==> src/rtl/fetch_unit.sv <==
// Instruction-fetch stage: owns the PC, the instruction-memory request handshake,
// a single-entry hold buffer and the IF/ID pipeline register.
module fetch_unit #(
    parameter logic [31:0] RESET_PC = 32'h0000_0000
) (
    input  logic        clk,
    input  logic        rst_n,
    input  logic [1:0]  pc_src,
    input  logic        if_flush,
    input  logic [31:0] jr_target,
    input  logic        stall_id,
    output logic        imem_req,
    output logic [31:0] imem_addr,
    input  logic        imem_ack,
    input  logic [31:0] imem_rdata,
    output logic [31:0] id_instr,
    output logic [31:0] id_pc4,
    output logic        id_valid,
    output logic        fetch_state
);

    typedef enum logic {
        FETCH = 1'b0,
        DROP  = 1'b1
    } state_t;

    state_t      state;
    logic [31:0] pc;
    logic [31:0] pc_plus4;
    logic [31:0] hold_instr;
    logic [31:0] hold_pc4;
    logic        hold_valid;
    logic [31:0] redir_q;
    logic        req_en;
    logic        transfer;
    logic        redirect;
    logic [31:0] target;

    // Handshake: imem_req is the valid, imem_ack the ready. A word moves only in a
    // cycle with both high; once raised, imem_req and imem_addr stay put until then.
    assign imem_req    = req_en & ~hold_valid;
    assign imem_addr   = pc;
    assign transfer    = imem_req & imem_ack;
    assign pc_plus4    = pc + 32'd4;
    assign redirect    = if_flush & id_valid & ~stall_id;
    assign fetch_state = state;

    always_comb begin
        target = id_pc4;
        case (pc_src)
            2'b00:   target = id_pc4;
            2'b01:   target = {id_pc4[31:28], id_instr[25:0], 2'b00};
            2'b10:   target = id_pc4 + {{14{id_instr[15]}}, id_instr[15:0], 2'b00};
            default: target = jr_target;
        endcase
    end

    always_ff @(posedge clk) begin
        if (!rst_n) begin
            state      <= FETCH;
            pc         <= RESET_PC;
            id_instr   <= 32'd0;
            id_pc4     <= 32'd0;
            id_valid   <= 1'b0;
            hold_instr <= 32'd0;
            hold_pc4   <= 32'd0;
            hold_valid <= 1'b0;
            redir_q    <= 32'd0;
            req_en     <= 1'b0;
        end else begin
            req_en <= 1'b1;
            case (state)
                FETCH: begin
                    if (redirect) begin
                        id_valid   <= 1'b0;
                        id_instr   <= 32'd0;
                        hold_valid <= 1'b0;
                        if (transfer || !imem_req) begin
                            pc <= target;
                        end else begin
                            // The pending fetch must complete before the PC may move.
                            redir_q <= target;
                            state   <= DROP;
                        end
                    end else if (transfer && !stall_id) begin
                        id_instr <= imem_rdata;
                        id_pc4   <= pc_plus4;
                        id_valid <= 1'b1;
                        pc       <= pc_plus4;
                    end else if (transfer) begin
                        hold_instr <= imem_rdata;
                        hold_pc4   <= pc_plus4;
                        hold_valid <= 1'b1;
                        pc         <= pc_plus4;
                    end else if (hold_valid && !stall_id) begin
                        id_instr   <= hold_instr;
                        id_pc4     <= hold_pc4;
                        id_valid   <= 1'b1;
                        hold_valid <= 1'b0;
                    end else if (!stall_id) begin
                        id_valid <= 1'b0;
                        id_instr <= 32'd0;
                    end
                end
                DROP: begin
                    if (transfer) begin
                        pc    <= redir_q;
                        state <= FETCH;
                    end
                end
                default: state <= FETCH;
            endcase
        end
    end

endmodule

==> config.mk <==
export PLATFORM = ihp-sg13g2
export DESIGN_NAME = fetch_unit
export DESIGN_NICKNAME = d
export VERILOG_FILES = /design/src/rtl/fetch_unit.sv
export SDC_FILE = /design/constraint.sdc
export NUM_CORES = 1
export LEC_CHECK = 0
export BUFFER_PORTS_ARGS = -buffer_cell sg13g2_buf_2
export CAP_MARGIN = 20
export CORE_ASPECT_RATIO = 1.2
export CORE_MARGIN = 20
export CORE_UTILIZATION = 40
export DETAILED_ROUTE_END_ITERATION = 16
export PLACE_DENSITY = 0.65
export SLEW_MARGIN = 20
export SYNTH_ARGS = -nofsm -noshare
export SYNTH_HDL_FRONTEND = slang
export SYNTH_SLANG_ARGS = --single-unit
==> constraint.sdc <==
create_clock -name clk -period 5.4 [get_ports clk]
set_clock_uncertainty 0.05 [all_clocks]
set_input_delay 0.27 -clock clk [delete_from_list [all_inputs] [get_ports clk]]
set_output_delay 0.27 -clock clk [all_outputs]
set_load 0.1 [all_outputs]
==> results_dict.tcl, run 1 <==
set metrics [dict create \
    layout_commonest_cell "nand2_1" \
    setup.worst_path.start "imem_addr[3]" \
    pwr-share-comb_pct 12.2 \
    p_seq_share_pct 53.1 \
    cp.required_ns 5.61 \
    total_leakage_power_nw 1872 \
    endpoint "imem_addr[23]" \
    worst-path-stages 10 \
    cts_max_path_buffers 3 \
    p_int_mw 3.040 \
    dpl.hpwl_um 53770 \
    crit_fanout 6 \
    vias 13600 \
    wl_per_cell_um 30.63 \
    grt_pass1_wl_um 95860 \
    final_nets 2208 \
    synthCells 1688 \
    grtUsagemetal2_pct 27.72 \
    drive_above_1_share_pct 10.47 \
    area_delta_synth_final_pct 21.03 \
    use_metal3_pct 15.49 \
    firstDrtPassIters 5 \
    cts_tree "built" \
    vias_per_cell 6.357 \
    ios 170 \
    timing.fmax_ghz 0.3696 \
    clock_power_share_pct 34.7 \
    antenna_found_initial 0 \
    path_clk_slew_ns 0.03 \
    globalRoutemetal4Util_pct 0.7857 \
    ir_drop_mv 2.930 \
    grt_pass1_vias 12890 \
    multi_input_area_um2 11690 \
    fin_cells 2139 \
    violations "fanout limit" \
    start_util_pct 40.98 \
    reg2reg_depth 10 \
    dp_cells 2058 \
    p_sw_mw 0.8611 \
    yosysTopAreaCell "dfrbpq_1" \
    synth_area_leaders "dfrbpq_1 (42%), nand2_1 (7.6%), a21oi_1 (6.7%)" \
    cts_max_level 5 \
    drt_iter0_markers 1200 \
    cts_resized 0 \
    fin_crit_ns 2.705 \
    wl_um 65520 \
    drv_slew 0 \
    crit_family "simple AND/OR/NAND/NOR gates" \
    die_height_um 303.0 \
    slew_headroom_pct 81.70 \
    fillCellCount 3446 \
    timing.rr.start "imem_addr[3]" \
    yosysUniqueCellTypes 36 \
    path_buf_inv 1 \
    hold_path.class "in -> reg" \
    taps 0 \
    ys_seq_elements 196 \
    rows 68 \
    syn_area_um2 23060 \
    ant_nets 0 \
    hold_violations 0 \
    cts_made_buffers 49 \
    yosysWarnings 1 \
    setup_violations 0 \
    mostFrequentLayoutCells "nand2_1 (242), nor2_1 (208), dfrbpq_1 (196), tiehi (196), buf_1 (174)" \
    r2r_slack_ns 2.69 \
    drcViolationCount 0 \
    seq_area_um2 9602 \
    numClockSinks 196 \
    core_um2 56260 \
    die_w_um 259.2 \
    cp-end-kind "register" \
    clock_latency_ns 0.38 \
    clock-root-buffer "buf_8" \
    grt_overflow_total 0 \
    die-area_um2 78530 \
    syn_avg_cell_area_um2 13.66 \
    track_usage_pct 10.71 \
    p_sw_share_pct 22.06 \
    drv_fanout 1 \
    start_kind "register" \
    crit_type "reg -> reg" \
    path_cells "and4_1 > nand4_1 > nor4_2 > and3_1 > nand4_1 > xor2_1 > inv_1 > a221oi_1 > nand4_1 > nor2b_1" \
    setup-tns-final_ns 0 \
    port_buffers 169 \
    fin_crit_sh_pct 50.10 \
    timing.rr.end "imem_addr[23]" \
    status "complete, but fails checks" \
    cpMaxStageDelayCell "nand4_1" \
    busiest_layer "Metal2" \
    synth-seq-area-share_pct 41.65 \
    worstPathArrival_ns 2.92 \
    netlist.area_leader.share_pct 41.65 \
    powerDensity_nw_per_um2 139.9 \
    grt_max_degree 17 \
    cap_violations 0 \
    hold_slack_ns 0.03210 \
    rsz0062_at_grt "no" \
    place_congestion 0.5387 \
    worstMarginPinSlew_ns 0.4588 \
    antenna_cells_inserted 0 \
    crit_top_cell "nand4_1" \
    slowest_delay_ns 0.34 \
]
==> worst register-to-register path: cells and delay by family, from the launching register on <==
| family | cells | stage delay [ns] |
|---|---|---|
| simple gates | 7 | 1.67 |
| xor+xnor | 1 | 0.22 |
| flops | 1 | 0.25 |
| compound gates | 1 | 0.27 |
| buf+inv | 1 | 0.11 |
==> cell usage after synthesis <==
master    number
a21o_1        15
a21oi_1      171
a21oi_2        2
a221oi_1      52
a22oi_1       56
and2_1        31
and3_1        12
and4_1         8
buf_1        150
buf_16         1
buf_2         10
buf_4          5
buf_8          2
dfrbpq_1     196
inv_1         76
mux2_1        18
nand2_1      242
nand2_2        1
nand2b_1       8
nand3_1       72
nand3b_1       5
nand4_1       26
nor2_1       208
nor2_2         1
nor2b_1       17
nor3_1        46
nor4_1        30
nor4_2         1
o21ai_1      147
or2_1          9
or2_2          1
or3_1          8
or4_1          8
tiehi          1
xnor2_1       27
xor2_1        25
==> state kept, by name (all words and copies together) (netlist names) <==
signal,count
hold_pc4,32
req_en,1
redir_q,32
fetch_state,1
hold_valid,1
imem_addr,32
hold_instr,32
id_valid,1
id_pc4,32
id_instr,32
==> worst min path at each step <==
stage	to	startpoint	depth (start not counted)
2_1_floorplan	redir_q[27]	redir_q[27]	2
3_3_place_gp	redir_q[24]	redir_q[24]	2
3_5_place_dp	redir_q[24]	redir_q[24]	2
4_1_cts	hold_instr[31]	imem_rdata[31]	3
5_1_grt	hold_instr[6]	imem_rdata[6]	3
6_report	hold_instr[6]	imem_rdata[6]	3
==> repair_timing <==
item                      in CTS  in global routing
hold endpoints to repair      24                  4
hold buffers                  24                  4
setup buffers                  0                  0
==> layout make-up <==
cell class | count | share of cell area, %
multi-input combinational | 1247 | 41.89
clock inverter | 4 | 0.07802
tie | 196 | 5.097
timing repair buffer | 371 | 11.66
clock buffer | 49 | 5.390
inverter | 76 | 1.482
sequential | 196 | 34.41
==> kinds of logic after synthesis <==
kind of cell	share of synthesized area [%]
xor gates and xnor gates	3.274
buffers and inverters	7.626
AOI/OAI and AO/OA	19.37
DFF	41.65
other	0.03148
and+or+nand+nor	26.63
muxes	1.417
==> per-stage QoR <==
step | power (mW) | setup WS [ns] | cell area [um^2] | util (%)
floorplan | 2.402 | 2.993 | 24470 | -
global placement | 2.544 | 2.796 | 25920 | 46.08
detailed placement | 2.550 | 2.757 | 25920 | 46.08
CTS | 3.907 | 2.753 | 27840 | 49.49
global route | 4.016 | 2.521 | 27910 | 49.60
finish | 3.903 | 2.695 | 27910 | 49.60
==> metal layers <==
| layer | wire length (um) | vias up |
|---|---|---|
| Metal2 | 34460 | 6273 |
| Metal3 | 26410 | 636 |
| Metal5 | 47 | - |
| Metal4 | 4602 | 13 |
| Metal1 | - | 6676 |
==> power by group through the flow <==
stage	registers, mW	logic [mW]	clock network, mW
CTS	2.07	0.470	1.36
global placement	2.09	0.454	0
floorplan	2.19	0.215	0
finish	2.07	0.476	1.35
global route	2.08	0.512	1.43
detailed placement	2.09	0.458	0
No activity file was read; power rests on OpenSTA's default activity.
==> inputs of run 2 (changes only) <==
--- a/config.mk
+++ b/config.mk
@@ -11,7 +11,7 @@
 export CORE_MARGIN = 20
 export CORE_UTILIZATION = 40
 export DETAILED_ROUTE_END_ITERATION = 16
-export PLACE_DENSITY = 0.65
+export PLACE_DENSITY = 0.67
 export SLEW_MARGIN = 20
 export SYNTH_ARGS = -nofsm -noshare
 export SYNTH_HDL_FRONTEND = slang
==> constraint.sdc (replaced) <==
create_clock -name clk -period 2.3 [get_ports clk]
set_clock_uncertainty 0.05 [all_clocks]
set_input_delay 0.115 -clock clk [delete_from_list [all_inputs] [get_ports clk]]
set_output_delay 0.115 -clock clk [all_outputs]
set_load 0.1 [all_outputs]
==> run 2 against run 1 <==
Against the previous run:
- the flow still finishes with violations (fanout limit)
- count of clock-buffer cells in the layout rose by 2
- sequential share of layout area fell by 0.60 points
- critical path depth rose by 1
- global-route usage rose by 0.26 points
- combinational power rose by 140%
- sequential power rose by 130%
- highest routed layer unchanged
- die area did not move
- sequential cell count did not move
- final cell count rose by 2.4%
- maximum frequency rose by 25%
==> results_dict.tcl, run 2 (same netlist as run 1, synthesis figures left out) <==
set metrics [dict create \
    status "complete, but fails checks" \
    violations "fanout limit" \
    path_buf_inv 1 \
    wl_um 66770 \
    pre_cts_ws_ns 0.1365 \
    slowest_delay_ns 0.25 \
    fin_crit_sh_pct 93.83 \
    core_um2 56260 \
    mostFrequentLayoutCells "nand2_1 (242), nor2_1 (208), buf_1 (199)" \
    vias_per_cell 6.371 \
    wl_per_cell_um 30.49 \
    timing.fmax_ghz 0.4634 \
    crit_family "compound AO/OA/AOI/OAI gates" \
    timing.rr.start "id_pc4[10]" \
    final_nets 2257 \
    path_clk_slew_ns 0.03 \
    whs_endpoint "redir_q[15]" \
    ir_drop_mv 4.412 \
    fin_crit_ns 2.158 \
    grt_pass1_wl_um 98250 \
    place_area_um2 26220 \
    power_mw 9.211 \
    dp_cells 2092 \
    drv_slew 0 \
    crit_type "reg -> reg" \
    worstMarginPinSlew_ns 0.5501 \
    ant_nets 0 \
    start_util_pct 40.98 \
    cts_max_path_buffers 3 \
    ios 170 \
    antenna_cells_inserted 0 \
    dpl.hpwl_um 54470 \
    grt_max_degree 17 \
    setup-tns-final_ns 0 \
    slew_headroom_pct 78.06 \
    area_delta_synth_final_pct 23.26 \
    whs_path_depth 5 \
    grt_overflow_total 0 \
    timing.rr.end "imem_addr[28]" \
    crit_top_cell "a221oi_1" \
    vias 13950 \
    drcViolationCount 0 \
    hold_slack_ns 0.03140 \
    worstPathArrival_ns 2.34 \
    cts_max_level 5 \
    reg2reg_depth 11 \
    taps 0 \
    rows 68 \
    setup_slack_ns 0.1418 \
    setup_violations 0 \
    hold_violations 0 \
    clock-root-buffer "buf_8" \
    hold_path.class "in -> reg" \
    hp-start "jr_target[15]" \
    die-area_um2 78530 \
    cpMaxStageDelayCell "a221oi_1" \
    grt_pass1_vias 13100 \
    crit_fanout 8 \
    clock_latency_ns 0.38 \
    drive_above_1_share_pct 11.32 \
    layout_commonest_cell "nand2_1" \
    worst-path-stages 11 \
    die_w_um 259.2 \
    design_area_um2 28420 \
    cap_violations 0 \
    powerDensity_nw_per_um2 324.1 \
    cts_made_buffers 49 \
    total_leakage_power_nw 1859 \
    place_congestion 0.5398 \
    drv_fanout 1 \
    rsz0062_at_grt "no" \
    port_buffers 169 \
    track_usage_pct 10.97 \
    cp-end-kind "register" \
    numClockSinks 196 \
    antenna_found_initial 0 \
    r2r_slack_ns 0.14 \
    finish.utilization_pct 50.52 \
    fin_cells 2190 \
    drt_iter0_markers 1293 \
    cp.required_ns 2.48 \
    firstDrtPassIters 5 \
    die_height_um 303.0 \
    path_cells "or2_1 > a221oi_1 > o21ai_1 > a221oi_1 > nand3_1 > a21oi_2 > buf_1 > nor4_1 > nor3_1 > o21ai_1 > a221oi_1" \
    start_kind "register" \
    cts_tree "built" \
]
run 2: cell types whose count changed in the layout (fill, tap and decap cells not counted), sizes merged:
cell	before	now
dlygate4sd3	28	37
buf	392	434
run 2: layout make-up:
| class | instances | area (um^2) |
|---|---|---|
| fillers | 3378 | 27840 |
| flip-flops and latches | 196 | 9609 |
| tie cells | 196 | 1422 |
| repair buffers | 420 | 3741 |
| clock buffers | 51 | 1519 |
| clock inverters | 4 | 21.77 |
| multi-input cells | 1247 | 11690 |
| inverters | 76 | 413.7 |
run 2: how the worst max path moves through the flow:
stage | end | from | slack [ns]
detailed placement | imem_addr[17] | id_pc4[3] | 0.14
CTS | imem_addr[17] | id_instr[2] | 0.06
floorplan | id_pc4[31] | imem_addr[14] | 0.02
global route | imem_addr[28] | id_pc4[10] | 0.006
finish | imem_addr[28] | id_pc4[10] | 0.14
global placement | imem_addr[17] | id_pc4[3] | 0.18
run 2: worst reg2reg max path, stage by stage, from the launching register on:
cell and delay, ns:
dfrbpq_1 0.24, or2_1 0.14, a221oi_1 0.18, o21ai_1 0.09, a221oi_1 0.25, nand3_1 0.18, a21oi_2 0.22, buf_1 0.16
nor4_1 0.08, nor3_1 0.12, o21ai_1 0.14, a221oi_1 0.16
run 2: layer usage:
layer / wire [um] / GRT usage, %
Metal4: 5616 / 0.7696
Metal2: 33900 / 28.25
Metal3: 27210 / 16.01
Metal5: 40 / 0
run 2: timing repair:
item | 4_1_cts | 5_1_grt
hold endpoints to repair | 60 | 0
hold buffers | 37 | 0
endpoints found under the setup margin | 0 | 23
setup buffers | 0 | 6
resized for setup | 0 | 4
run 2: power by group:
| group | total (mW) | internal, mW | switching, mW |
|---|---|---|---|
| clock network | 3.19 | 2.08 | 1.11 |
| registers | 4.85 | 4.76 | 0.0892 |
| logic | 1.16 | 0.327 | 0.837 |
==> inputs of run 3 (changes only) <==
--- a/config.mk
+++ b/config.mk
@@ -12,6 +12,7 @@
 export CORE_UTILIZATION = 40
 export DETAILED_ROUTE_END_ITERATION = 16
 export PLACE_DENSITY = 0.67
+export REMOVE_ABC_BUFFERS = 1
 export SLEW_MARGIN = 20
 export SYNTH_ARGS = -nofsm -noshare
 export SYNTH_HDL_FRONTEND = slang
==> run 3 against run 2 <==
Against the previous run:
- the flow still finishes with violations (fanout limit)
- routed wire length down 6.8%
- sequential power about the same
- first-iteration DRC count down 30%
- power down 0.26%
- global-route usage down 0.74 points
==> results_dict.tcl, run 3 (same netlist as run 1, synthesis figures left out) <==
set metrics [dict create \
    status "complete, but fails checks" \
    violations "fanout limit" \
    cp-end-kind "register" \
    hold_path.class "in -> reg" \
    slew_headroom_pct 84.01 \
    whs_path_depth 5 \
    r2r_slack_ns 0.15 \
    timing.rr.start "id_pc4[10]" \
    drv_fanout 1 \
    fin_crit_ns 2.148 \
    timing.rr.end "imem_addr[27]" \
    metal2_length_um 31220 \
    drv_slew 0 \
    crit_family "compound AO/OA/AOI/OAI gates" \
    wl_um 62240 \
    path_buf_inv 3 \
    timing.fmax_ghz 0.4655 \
    cts_tree "built" \
    worstPathArrival_ns 2.36 \
    worstMarginPinSlew_ns 0.4009 \
    wl_metal3_um 27360 \
    p_int_mw 7.160 \
    seq_area_um2 9604 \
    cts_max_level 5 \
    cts_made_buffers 49 \
    cpMaxStageDelayCell "dfrbpq_1" \
    mostFrequentLayoutCells "nand2_1 (242), nor2_1 (208), buf_1 (204)" \
    grt_pass1_vias 13220 \
    path_cells "or2_1 > a221oi_1 > o21ai_1 > a221oi_1 > buf_2 > nand3_1 > a21o_2 > buf_2 > nand4_1 > buf_1 > a21oi_1 > nor3_1 > o21ai_1" \
    reg2reg_depth 13 \
    grt_overflow_total 0 \
    vias 13520 \
    numClockSinks 196 \
    path_clk_slew_ns 0.03 \
    rows 68 \
    clock_latency_ns 0.38 \
    drive_above_1_share_pct 11.02 \
    hp-start "jr_target[22]" \
    route.metal4.wl_um 3566 \
    fin_crit_sh_pct 93.40 \
    p_seq_share_pct 52.7 \
    grt_pass1_wl_um 93190 \
    antenna_found_initial 0 \
    fillCellCount 3429 \
    crit_type "reg -> reg" \
    powerDensity_nw_per_um2 322.3 \
    drcViolationCount 0 \
    final_nets 2265 \
    area_delta_synth_final_pct 23.62 \
    cap_violations 0 \
    dpl.hpwl_um 49840 \
    hold_violations 0 \
    start_util_pct 40.98 \
    place_congestion 0.5645 \
    total_leakage_power_nw 1845 \
    track_usage_pct 10.23 \
    die_w_um 259.2 \
    clock_power_share_pct 34.9 \
    pwr-share-comb_pct 12.4 \
    taps 0 \
    finish.utilization_pct 50.66 \
    die_height_um 303.0 \
    wl_per_cell_um 28.34 \
    firstDrtPassIters 5 \
    ios 170 \
    p_sw_share_pct 22.04 \
    die-area_um2 78530 \
    ant_nets 0 \
    whs_endpoint "redir_q[22]" \
    start_kind "register" \
    clock-root-buffer "buf_8" \
    cts_max_path_buffers 3 \
    p_sw_mw 2.025 \
    port_buffers 169 \
    core_um2 56260 \
    slowest_delay_ns 0.23 \
    antenna_cells_inserted 0 \
    layout_commonest_cell "nand2_1" \
    ir_drop_mv 9.594 \
    cp.required_ns 2.51 \
    crit_fanout 8 \
    hold_slack_ns 0.05032 \
    vias_per_cell 6.158 \
    grt_max_degree 17 \
    multi_input_area_um2 11700 \
    drt_iter0_markers 900 \
    setup_violations 0 \
]
[run 3: changes by cell type in the layout (fill, tap and decap cells not counted), moves of 2 or more]
| cell | before | now |
|---|---|---|
| buf_1 | 199 | 204 |
| dlygate4sd3_1 | 37 | 41 |
| dfrbpq_2 | 4 | 1 |
| buf_4 | 1 | 3 |
| dfrbpq_1 | 192 | 195 |
| buf_2 | 184 | 179 |
[run 3: worst max path at each step]
stage	slack, ns	end	cells after the start	start
after floorplan	-1.36	imem_addr[20]	7	fetch_state
after global placement	0.07	id_pc4[31]	10	imem_addr[15]
after detailed placement	0.05	id_pc4[31]	10	imem_addr[15]
after CTS	0.02	imem_addr[29]	10	imem_addr[15]
after global routing	-0.004	redir_q[27]	11	id_pc4[14]
final	0.15	imem_addr[27]	13	id_pc4[10]
[run 3: cell type report]
type / count / area share, %
flip-flops and latches: 196 / 33.69
repair buffers: 428 / 13.48
multi-input cells: 1247 / 41.03
clock inverters: 4 / 0.07639
inverters: 76 / 1.451
tie cells: 196 / 4.991
clock buffers: 49 / 5.277
[run 3: tightest hold or removal path: cells and delay by family]
kind            cells  cell delay (ns)
buf+inv             2             0.11
compound gates      2             0.16
simple gates        1             0.07
[run 3: timing repair]
| item | 4_1_cts | 5_1_grt |
|---|---|---|
| resized for setup | 0 | 5 |
| setup buffers | 0 | 8 |
| endpoints found under the hold margin | 74 | 0 |
| setup endpoints to repair | 0 | 32 |
| hold buffers | 41 | 0 |
[run 3: layer usage]
metal	global-route usage (%)	up-vias	share of wire (%)
Metal2	24.87	6216	50
Metal5	0	-	0.16
Metal4	0.4198	13	5.7
Metal1	-	6789	-
Metal3	16.37	505	44
[run 3: power by group through the flow]
stage	Clock, mW	Sequential [mW]	Combinational [mW]
CTS	3.23	4.84	1.13
floorplan	0	5.16	0.431
global route	3.37	4.85	1.23
global placement	0	4.88	1.07
finish	3.20	4.85	1.14
detailed placement	0	4.89	1.08
[run 3: stage by stage]
stage	std cells	total power, mW	cell area (um^2)	TNS [ns]	setup slack, ns
2_1_floorplan	1715	5.590	23130	-147.77	-1.362
3_3_place_gp	2094	5.958	26220	0	0.07067
3_5_place_dp	2094	5.970	26220	0	0.05266
4_1_cts	2188	9.202	28420	0	0.02184
5_1_grt	2196	9.457	28500	-0.004436	-0.004436
6_report	2196	9.187	28500	0	0.1517
